**config.mk**
```make
export PLATFORM = asap7
export DESIGN_NAME = stopwatch_ctrl
export DESIGN_NICKNAME = d
export VERILOG_FILES = /design/src/rtl/stopwatch_ctrl.sv
export SDC_FILE = /design/constraint.sdc
export NUM_CORES = 1
export LEC_CHECK = 0
export ABC_AREA = 1
export BUFFER_PORTS_ARGS = -buffer_cell BUFx4_ASAP7_75t_R
export CAP_MARGIN = 20
export CELL_PAD_IN_SITES_DETAIL_PLACEMENT = 0
export CELL_PAD_IN_SITES_GLOBAL_PLACEMENT = 1
export CORE_ASPECT_RATIO = 0.6
export CORE_UTILIZATION = 35
export CORNER = BC
export DETAILED_ROUTE_END_ITERATION = 10
export GPL_TIMING_DRIVEN = 0
export HOLD_SLACK_MARGIN = 12.0
export PLACE_DENSITY_LB_ADDON = 0.3
export REMOVE_ABC_BUFFERS = 1
export SKIP_CTS_REPAIR_TIMING = 1
export SLEW_MARGIN = 5
export SYNTH_ARGS = -nofsm -noshare
export SYNTH_HDL_FRONTEND = slang
export SYNTH_SLANG_ARGS = --single-unit
```
**constraint.sdc**
```tcl
# times in ps, capacitances in fF
create_clock -name clk -period 190 [get_ports clk]
set_clock_uncertainty 5 [all_clocks]
set_input_delay 38 -clock clk [delete_from_list [all_inputs] [get_ports clk]]
set_output_delay 38 -clock clk [all_outputs]
set_load 2 [all_outputs]
```
**src/rtl/stopwatch_ctrl.sv**
```systemverilog
// stopwatch_ctrl
// Run/pause/lap/clear controller for a BCD min:sec:10ms counter clocked at
// 100 Hz. Two raw push-buttons are synchronised, debounced and reduced to
// single-cycle press events, which drive a four-state FSM.
//
// Ports:
//   clk        system clock (same clock as the counter core)
//   rst        asynchronous, active-high reset
//   btn_ss_i   raw start/stop button, active-high, asynchronous
//   btn_lr_i   raw lap/reset button, active-high, asynchronous
//   min_i      live BCD minutes from the counter core
//   sec_i      live BCD seconds from the counter core
//   ms_10_i    live BCD hundredths from the counter core
//   cnt_en_o   count enable to the counter core (registered)
//   cnt_clr_o  one-cycle synchronous clear to the counter core (registered)
//   min_o      displayed minutes (lap value in LAP, live value otherwise)
//   sec_o      displayed seconds
//   ms_10_o    displayed hundredths
//   state_o    FSM state: IDLE=0, RUN=1, PAUSE=2, LAP=3
//
// Handshake note: there is no valid/ready handshake here. Press events are
// single-cycle strobes consumed by the FSM in the cycle they are high; the
// counter interface is level (cnt_en_o) plus a one-cycle strobe (cnt_clr_o).
module stopwatch_ctrl #(
  parameter int DB_CYCLES = 3
) (
  input  logic       clk,
  input  logic       rst,
  input  logic       btn_ss_i,
  input  logic       btn_lr_i,
  input  logic [7:0] min_i,
  input  logic [7:0] sec_i,
  input  logic [7:0] ms_10_i,
  output logic       cnt_en_o,
  output logic       cnt_clr_o,
  output logic [7:0] min_o,
  output logic [7:0] sec_o,
  output logic [7:0] ms_10_o,
  output logic [1:0] state_o
);

  typedef enum logic [1:0] {
    IDLE  = 2'd0,
    RUN   = 2'd1,
    PAUSE = 2'd2,
    LAP   = 2'd3
  } state_t;

  // Counter value at which the debounced level flips: the synchronised
  // level must have differed on DB_CYCLES consecutive edges.
  localparam logic [3:0] DB_LAST = 4'(DB_CYCLES - 1);

  // Index 0 = start/stop, index 1 = lap/reset.
  logic [1:0] raw;
  logic [1:0] sync_1;
  logic [1:0] sync_2;
  logic [1:0] db_lvl;
  logic [1:0] db_lvl_d;
  logic [3:0] db_cnt [2];
  logic [1:0] press;

  assign raw = {btn_lr_i, btn_ss_i};

  always_ff @(posedge clk or posedge rst) begin
    if (rst) begin
      sync_1    <= '0;
      sync_2    <= '0;
      db_lvl    <= '0;
      db_lvl_d  <= '0;
      db_cnt[0] <= '0;
      db_cnt[1] <= '0;
    end else begin
      sync_1   <= raw;
      sync_2   <= sync_1;
      db_lvl_d <= db_lvl;
      for (int i = 0; i < 2; i++) begin
        if (sync_2[i] != db_lvl[i]) begin
          if (db_cnt[i] == DB_LAST) begin
            db_lvl[i] <= sync_2[i];
            db_cnt[i] <= '0;
          end else begin
            db_cnt[i] <= db_cnt[i] + 4'd1;
          end
        end else begin
          // Any return to the debounced level restarts the count.
          db_cnt[i] <= '0;
        end
      end
    end
  end

  // Rising edge of the debounced level only; release produces nothing.
  assign press = db_lvl & ~db_lvl_d;

  logic       ss_press;
  logic       lr_press;
  state_t     state;
  logic [7:0] lap_min;
  logic [7:0] lap_sec;
  logic [7:0] lap_ms_10;

  assign ss_press = press[0];
  // Start/stop wins a same-cycle tie; the lap/reset press is dropped.
  assign lr_press = press[1] & ~press[0];

  always_ff @(posedge clk or posedge rst) begin
    if (rst) begin
      state     <= IDLE;
      cnt_en_o  <= 1'b0;
      cnt_clr_o <= 1'b0;
      lap_min   <= '0;
      lap_sec   <= '0;
      lap_ms_10 <= '0;
    end else begin
      cnt_clr_o <= 1'b0;
      case (state)
        IDLE: begin
          if (ss_press) begin
            state    <= RUN;
            cnt_en_o <= 1'b1;
          end else if (lr_press) begin
            cnt_clr_o <= 1'b1;
          end
        end
        RUN: begin
          if (ss_press) begin
            state    <= PAUSE;
            cnt_en_o <= 1'b0;
          end else if (lr_press) begin
            state     <= LAP;
            lap_min   <= min_i;
            lap_sec   <= sec_i;
            lap_ms_10 <= ms_10_i;
          end
        end
        LAP: begin
          if (ss_press) begin
            state    <= PAUSE;
            cnt_en_o <= 1'b0;
          end else if (lr_press) begin
            state <= RUN;
          end
        end
        PAUSE: begin
          if (ss_press) begin
            state    <= RUN;
            cnt_en_o <= 1'b1;
          end else if (lr_press) begin
            state     <= IDLE;
            cnt_clr_o <= 1'b1;
          end
        end
        default: begin
          state    <= IDLE;
          cnt_en_o <= 1'b0;
        end
      endcase
    end
  end

  assign state_o = state;

  // Display mux: frozen lap value only while in LAP, live count otherwise.
  assign min_o   = (state == LAP) ? lap_min   : min_i;
  assign sec_o   = (state == LAP) ? lap_sec   : sec_i;
  assign ms_10_o = (state == LAP) ? lap_ms_10 : ms_10_i;

endmodule

```
=== After elaboration in Yosys (flattened, before gate mapping) ===
Cells that the tools add are included.

* Add/subtract/negate cells: 2
* Equal/unequal tests: 13
* Muxes and demuxes: 21
* Bitwise logic cells: 4
* Reduce and logical (&&, ||, !) cells: 8

{| class="wikitable"
|+ Operators with widths
! operator !! count
|-
| two-way mux 8 bit || 3
|-
| two-way mux 4 bit || 4
|-
| two-way mux 2 bit || 7
|-
| inequality test 3 bit (second input constant) || 3
|-
| adder 4 x 1 -> 4 bit (second input constant) || 2
|-
| equality test 4 x 2 -> 1 bit (second input constant) || 2
|-
| case mux 2 bit (4 select lines) || 1
|-
| AND reduction 2 bit || 3
|-
| two-way mux 1 bit || 5
|-
| equality test 2 bit (second input constant) || 2
|-
| inequality test 2 x 1 -> 1 bit (second input constant) || 2
|-
| AND reduction 4 bit || 1
|-
| OR reduction 2 bit || 2
|-
| AND reduction 3 bit || 1
|-
| AND 2 bit || 1
|-
| equality test 2 x 1 -> 1 bit (second input constant) || 1
|-
| logical NOT 2 bit || 1
|-
| inequality test 1 bit || 2
|-
| inequality test 2 bit (second input constant) || 1
|-
| inverter 2 bit || 1
|-
| case mux 1 bit (2 select lines) || 1
|-
| AND 1 bit || 1
|-
| inverter 1 bit || 1
|}

* Flip-flop bits (word level): 44
* Input bits: 28
* Output and inout port bits: 28
* Logic and storage cells: 61

=== Longest topological paths before layout ===
Gate-level depths: netlist of run 1.

* Word-level depth: 7
* Depth in mapped cells: 6
* Mapped depth without buffers: 5

=== Worst setup path before layout of run 1 ===
Ideal clock, no wire load.

* Path kind: reg2out
* Start: reg state[1], in the netlist state_o[1]
* End: out min_o[0]
* Arrival time: 140.6 ps
* Data required time: 147.0 ps
* Setup slack: 6.4 ps
* Stages on the path, launching flop included: 6
* Buffers on the path: 2
* Cells stage by stage: DFFASRHQNx1 > INVx6 > NAND2x2 > BUFx6f > BUFx4f > AO21x1

* Cells in the longest elaborated chain, start to end: 2

{| class="wikitable"
|+ Ends and longest elaborated chain
! what !! RTL line !! text
|-
| start, declared || 97 || <nowiki>state_t state;</nowiki>
|-
| start signal, assigned || 108 || <nowiki>state <= IDLE;</nowiki>
|-
| start signal, assigned || 119 || <nowiki>state <= RUN;</nowiki>
|-
| start signal, assigned || 127 || <nowiki>state <= PAUSE;</nowiki>
|-
| equality test 2 bit || 164 || <nowiki>assign min_o = (state == LAP) ? lap_min : min_i;</nowiki>
|-
| two-way mux 8 bit || 164 ||
|-
| end, declared || 36 || <nowiki>output logic [7:0] min_o,</nowiki>
|}

No other way between the ends.

=== Worst setup path in the final report of run 1 ===
* Start: reg state[0], in the netlist state_o[0]
* End: out ms_10_o[2]

* Cells in the longest elaborated chain, start to end: 2

{| class="wikitable"
|+ Ends and longest elaborated chain
! what !! RTL line !! text
|-
| equality test 2 bit || 166 || <nowiki>assign ms_10_o = (state == LAP) ? lap_ms_10 : ms_10_i;</nowiki>
|-
| two-way mux 8 bit || 166 ||
|-
| end, declared || 38 || <nowiki>output logic [7:0] ms_10_o,</nowiki>
|}

No other way between the ends.

==> flow_summary.toml, run 1 <==
[pwr]
pwr-share-clk_pct = 8.5
pwr-share-comb_pct = 62.7
seqPwrFrac_pct = 28.7
p_per_area_mw_per_mm2 = 44400
ir_drop_mv = 10.2
power_uw = 2480
p_leak_uw = 0.0275
swShare_pct = 46.1
power_switching_uw = 1140
power.internal_uw = 1340

[floorplanning]
core_um2 = 112
start_util_pct = 36.2
die-area_um2 = 164
num_io_pins = 56
placementRows = 30
die_h_um = 10.3
die_x_um = 15.9

[clock_tree]
cts_tree = "built"
cts_made_buffers = 5
clk_pin_slew_worst_paths_ps = 19
clk_path_buf_depth = 2
htreeDepth = 2
clk_latency_ps = 43
cts_sinks = 44
clockRootBuffer = "BUFx4"

[setup_path]
cp.arrival_ps = 194
endpoint_kind = "output port"
critPathKind = "flip-flop to output port"
cp_max_fo = 6
startpoint_type = "flip-flop"
critPathRequiredTime_ps = 147

[min_path]
hp-class = "input port to flip-flop"

[sta]
fin_ws_ps = -47.5
setup_viol = 25
whs_ps = 16.4
hold_viol = 0
drv_slew = 0
slew_headroom_pct = 72.4
tightest_slew_ps = 88.2
fin_crit_ps = 237
rsz0062_at_grt = "yes"
period_share_pct = 125
max_freq_ghz = 4.21

[yosys]
synth_cell_types = 23
yosys_register_bits = 44
async_flop_share_pct = 100
syn_area_um2 = 40.5
syn_avg_cell_area_um2 = 0.151
synth_cells = 269
yosysMostFrequentCell = "DFFASRHQNx1"
synth_area_leader_cell = "DFFASRHQNx1"
synth_top_area_share_pct = 41.2
synth_area_leaders = "DFFASRHQNx1 (41%), NOR3x1 (11%), NOR2x1 (8.6%), AOI21x1 (8.6%), NOR2x2 (7.6%)"
synthFlopType = "DFFASRHQNx1"
netlist_top_cells_count = "DFFASRHQNx1 (44), NOR2x1 (40), INVx1 (37), AOI21x1 (30), AO21x1 (28)"
yosysSeqAreaShare_pct = 41.2
synth_warnings = 1

[cells_and_area]
final_core_utilization_pct = 50.0
n_antenna_cell = 0
layout.nets = 452
fill_cells = 567
drive_gt1_share_pct = 38.6
synthToLayoutAreaGrowth_pct = 38.2
final-instance-count-excl-fill = 485

[grt]
track_usage_pct = 5.57
gr-total-overflow = 0
grt_pass1_vias = 2478
grt_max_degree = 49
grt_pass1_wl_mm = 1.17

[placement]
port_buffers = 55
placed_cells = 419
place_ws_ps = -65.8
dp_hpwl_um = 519
finalWeightedCongestion = 0.528

[routing]
drt-initial-drc-count = 47
num_vias = 2894
ant_nets = 0
dr.pass1.iters = 3
wl_um = 826
vias_per_cell = 5.97
wl_per_cell_um = 1.70
route.detailed.drc = 0

[status]
status = "finished, violations left"
failed_checks = "setup timing"

[job]
max-cap-violations = 0
-- power by group through the flow --
stage / combinational (uW) / clock (uW) / sequential [uW]
finish: 1560 / 211 / 714
global route: 1630 / 226 / 724
CTS: 1310 / 216 / 712
detailed placement: 1300 / 0 / 721
global placement: 1230 / 0 / 720
floorplan: 976 / 0 / 708
-- routing by layer --
metal / GRT usage, % / routed length (um)
M2: 13.9 / 356
M6: 0 / 0
M4: 2.54 / 73
M5: 1.40 / 20
M3: 9.61 / 375
M7: 0 / 0
-- worst max-delay path: stages, from the launching register on --
cell	delay [ps]
DFFASRHQNx1	56
INVx4	14
NAND2x2	17
BUFx6f	19
NOR2x2	8
AO21x1	18
BUFx4f	14
-- kinds of logic (layout without fill, tap and decap cells) --
| kind of cell | Yosys count | count (layout) | share of synthesized area (%) |
|---|---|---|---|
| flops | 44 | 44 | 41.2 |
| other cells | 1 | 44 | 0.108 |
| xor+xnor | 2 | 2 | 0.792 |
| simple gates | 104 | 111 | 31.5 |
| compound gates | 63 | 63 | 16.4 |
| buf+inv | 55 | 161 | 9.97 |
-- path summary, 6_finish.rpt --
kind | start | endpoint | slack [ps] | cells after the start
max reg2reg | state_o[0] | lap_ms_10[5] | 7 | 7
max | state_o[0] | ms_10_o[2] | -47 | 6
min | btn_lr_i | sync_1[1] | 16 | 3
min in group asynchronous | rst | sync_1[0] | 19 | 3
max in group asynchronous | rst | lap_sec[4] | 89 | 5
min reg2reg | sync_1[0] | sync_2[0] | 27 | 1
-- layout make-up --
class / count / area, um^2 / share of cell area (%)
tie cells: 44 / 1.92 / 3.44
repair buffers: 112 / 11.5 / 20.5
well taps: 60 / 1.75 / 3.13
clock buffers: 8 / 0.831 / 1.49
multi-input cells: 176 / 21.3 / 38.1
flip-flops and latches: 44 / 16.7 / 29.8
inverters: 41 / 2.00 / 3.57
-- cell usage in the layout (no fill, tap or decap) --
master / netlist / routed
AO21x1: 28 / 28
AOI211x1: 2 / 2
AOI21x1: 30 / 30
BUFx10: 0 / 2
BUFx12: 0 / 1
BUFx12f: 2 / 2
BUFx2: 0 / 31
BUFx3: 2 / 16
BUFx4: 0 / 47
BUFx4f: 4 / 14
BUFx6f: 6 / 6
BUFx8: 0 / 1
DFFASRHQNx1: 44 / 44
INVx1: 37 / 37
INVx3: 1 / 1
INVx4: 1 / 1
INVx5: 1 / 1
INVx6: 1 / 1
NAND2x1: 11 / 11
NAND2x2: 2 / 7
NAND3x1: 2 / 2
NAND3x2: 1 / 2
NOR2x1: 40 / 33
NOR2x2: 21 / 29
NOR3x1: 27 / 27
OAI21x1: 3 / 3
TIEHIx1: 1 / 44
XNOR2x2: 2 / 2
-- through the flow --
stage          setup TNS [ps]  instance area [um^2]
4_1_cts                 -3077                  49.7
2_1_floorplan           -1532                  40.3
3_3_place_gp            -2899                  47.7
5_1_grt                 -1224                  56.0
6_report                -1054                  56.0
3_5_place_dp            -1842                  48.9
-- registers in the layout (all words and copies together) (netlist names) --
name	count
sync_2	2
lap_sec	8
db_lvl_d	2
lap_ms_10	8
state_o	2
lap_min	8
db_cnt	8
cnt_clr_o	1
db_lvl	2
cnt_en_o	1
sync_1	2
No activity file was read; power rests on OpenSTA's default activity.
==> inputs of run 2 (changes only) <==
CORE_ASPECT_RATIO = not set   (was 0.6)
==> run 2 against run 1 <==
Net effect:
- the flow still finishes with violations (setup timing)
- sequential power rose by 2%
- clock power rose by 4%
- critical path depth did not move
- routed wire length rose by 11%
- critical path type unchanged
- critical endpoint is now min_o[6]
- highest routed layer unchanged
==> flow_summary.toml, run 2 (synthesized netlist as in run 1, its figures left out) <==
[routing]
drt-initial-drc-count = 28
wl_um = 915
vias_per_cell = 5.75
ant_nets = 0
route.detailed.drc = 0
wl_per_cell_um = 1.79
dr.pass1.iters = 3
num_vias = 2946

[grt]
grt_pass1_wl_mm = 1.16
track_usage_pct = 5.43
gr-total-overflow = 0
grt_max_degree = 49
grt_pass1_vias = 2545

[cells_and_area]
fill_cells = 588
layout_common_cells = "DFFASRHQNx1 (44), TIEHIx1 (44), BUFx4 (42)"
n_antenna_cell = 0
synthToLayoutAreaGrowth_pct = 49.8
multi_input_area_um2 = 23.9
drive_gt1_share_pct = 45.2
layout.area.seq_um2 = 16.7
layout.nets = 462

[setup_path]
critical_path.startpoint = "state_o[0]"
cp.arrival_ps = 200
endpoint = "min_o[6]"
r2r_slack_ps = -8
endpoint_kind = "output port"
cp_max_fo = 6
critPathRequiredTime_ps = 147
startpoint_type = "flip-flop"
critPathKind = "flip-flop to output port"
rr_worst_depth = 8
r2r-end = "lap_ms_10[4]"
r2r_start = "state_o[0]"

[sta]
tightest_slew_ps = 131
fin_crit_ps = 243
max_freq_ghz = 4.11
hold_viol = 0
period_share_pct = 128
rsz0062_at_grt = "yes"
slew_headroom_pct = 59.1
drv_slew = 0
fin_ws_ps = -53.3
tns_ps = -1273
whs_ps = 17.1
setup_viol = 44

[clock_tree]
clk_latency_ps = 42
clk_path_buf_depth = 2
htreeDepth = 2
cts_sinks = 44
clockRootBuffer = "BUFx4"
clk_pin_slew_worst_paths_ps = 18
cts_made_buffers = 5
cts_tree = "built"

[min_path]
hp-class = "input port to flip-flop"

[placement]
place_ws_ps = -66.8
dp_hpwl_um = 516
port_buffers = 55
finalWeightedCongestion = 0.537

[status]
status = "finished, violations left"
failed_checks = "setup timing"

[floorplanning]
die_x_um = 12.8
die-area_um2 = 163
core_um2 = 113
num_io_pins = 56
start_util_pct = 36.0
die_h_um = 12.8
placementRows = 39

[pwr]
p_leak_uw = 0.0304
ir_drop_mv = 14.2
p_per_area_mw_per_mm2 = 45200

[job]
max-cap-violations = 0
==> run 2: cell types whose count changed in the layout (fill, tap and decap cells not counted), moves of 2 or more <==
cell | before | now
BUFx2 | 31 | 28
NOR2x2 | 29 | 33
NOR2x1 | 33 | 29
NOR3x2 | 0 | 19
BUFx4f | 14 | 18
NOR3x1 | 27 | 8
BUFx3 | 16 | 19
BUFx4 | 47 | 42
BUFx12 | 1 | 4
BUFx12f | 2 | 0
BUFx6f | 6 | 16
==> run 2: where the power goes <==
part           switching (uW)  total [uW]  internal, uW
combinational            1000        1790           792
sequential                165         727           562
clock                     109         219           111
==> run 2: stage by stage <==
| step | util [%] | instances | power, uW | cell area, um^2 |
|---|---|---|---|---|
| final | 53.9 | 512 | 2740 | 60.7 |
| after detailed placement | 44.0 | 437 | 2050 | 49.6 |
| after CTS | 44.8 | 444 | 2270 | 50.4 |
| after global placement | 42.8 | 431 | 1960 | 48.2 |
| after global routing | 53.9 | 512 | 2840 | 60.7 |
| after floorplan | - | 298 | 1680 | 40.3 |
==> run 2: layout make-up <==
class | count | share of cell area [%]
multi-input combinational | 175 | 39.4
sequential | 44 | 27.5
timing repair buffer | 123 | 21.5
tap | 78 | 3.75
inverter | 41 | 3.29
tie | 44 | 3.17
clock buffer | 7 | 1.42
==> run 2: metal layers <==
metal | routed length, um | GRT usage (%)
M7 | 0 | 0
M6 | 0 | 0
M5 | 27 | 1.68
M4 | 58 | 2.23
M3 | 469 | 10.8
M2 | 359 | 11.9
==> run 2: worst min path at each step <==
stage / from / depth (start not counted) / end
floorplan: btn_ss_i / 0 / sync_1[0]
global placement: sync_1[0] / 1 / sync_2[0]
detailed placement: sync_1[1] / 1 / sync_2[1]
CTS: btn_ss_i / 1 / sync_1[0]
global route: btn_lr_i / 3 / sync_1[1]
finish: btn_lr_i / 3 / sync_1[1]
==> run 2: critical path, cell delays in order (launching register included) <==
cell         delay, ps
DFFASRHQNx1         57
INVx4               16
NAND2x2             18
BUFx6f              18
NOR2x1               9
AO21x1              17
BUFx4               19
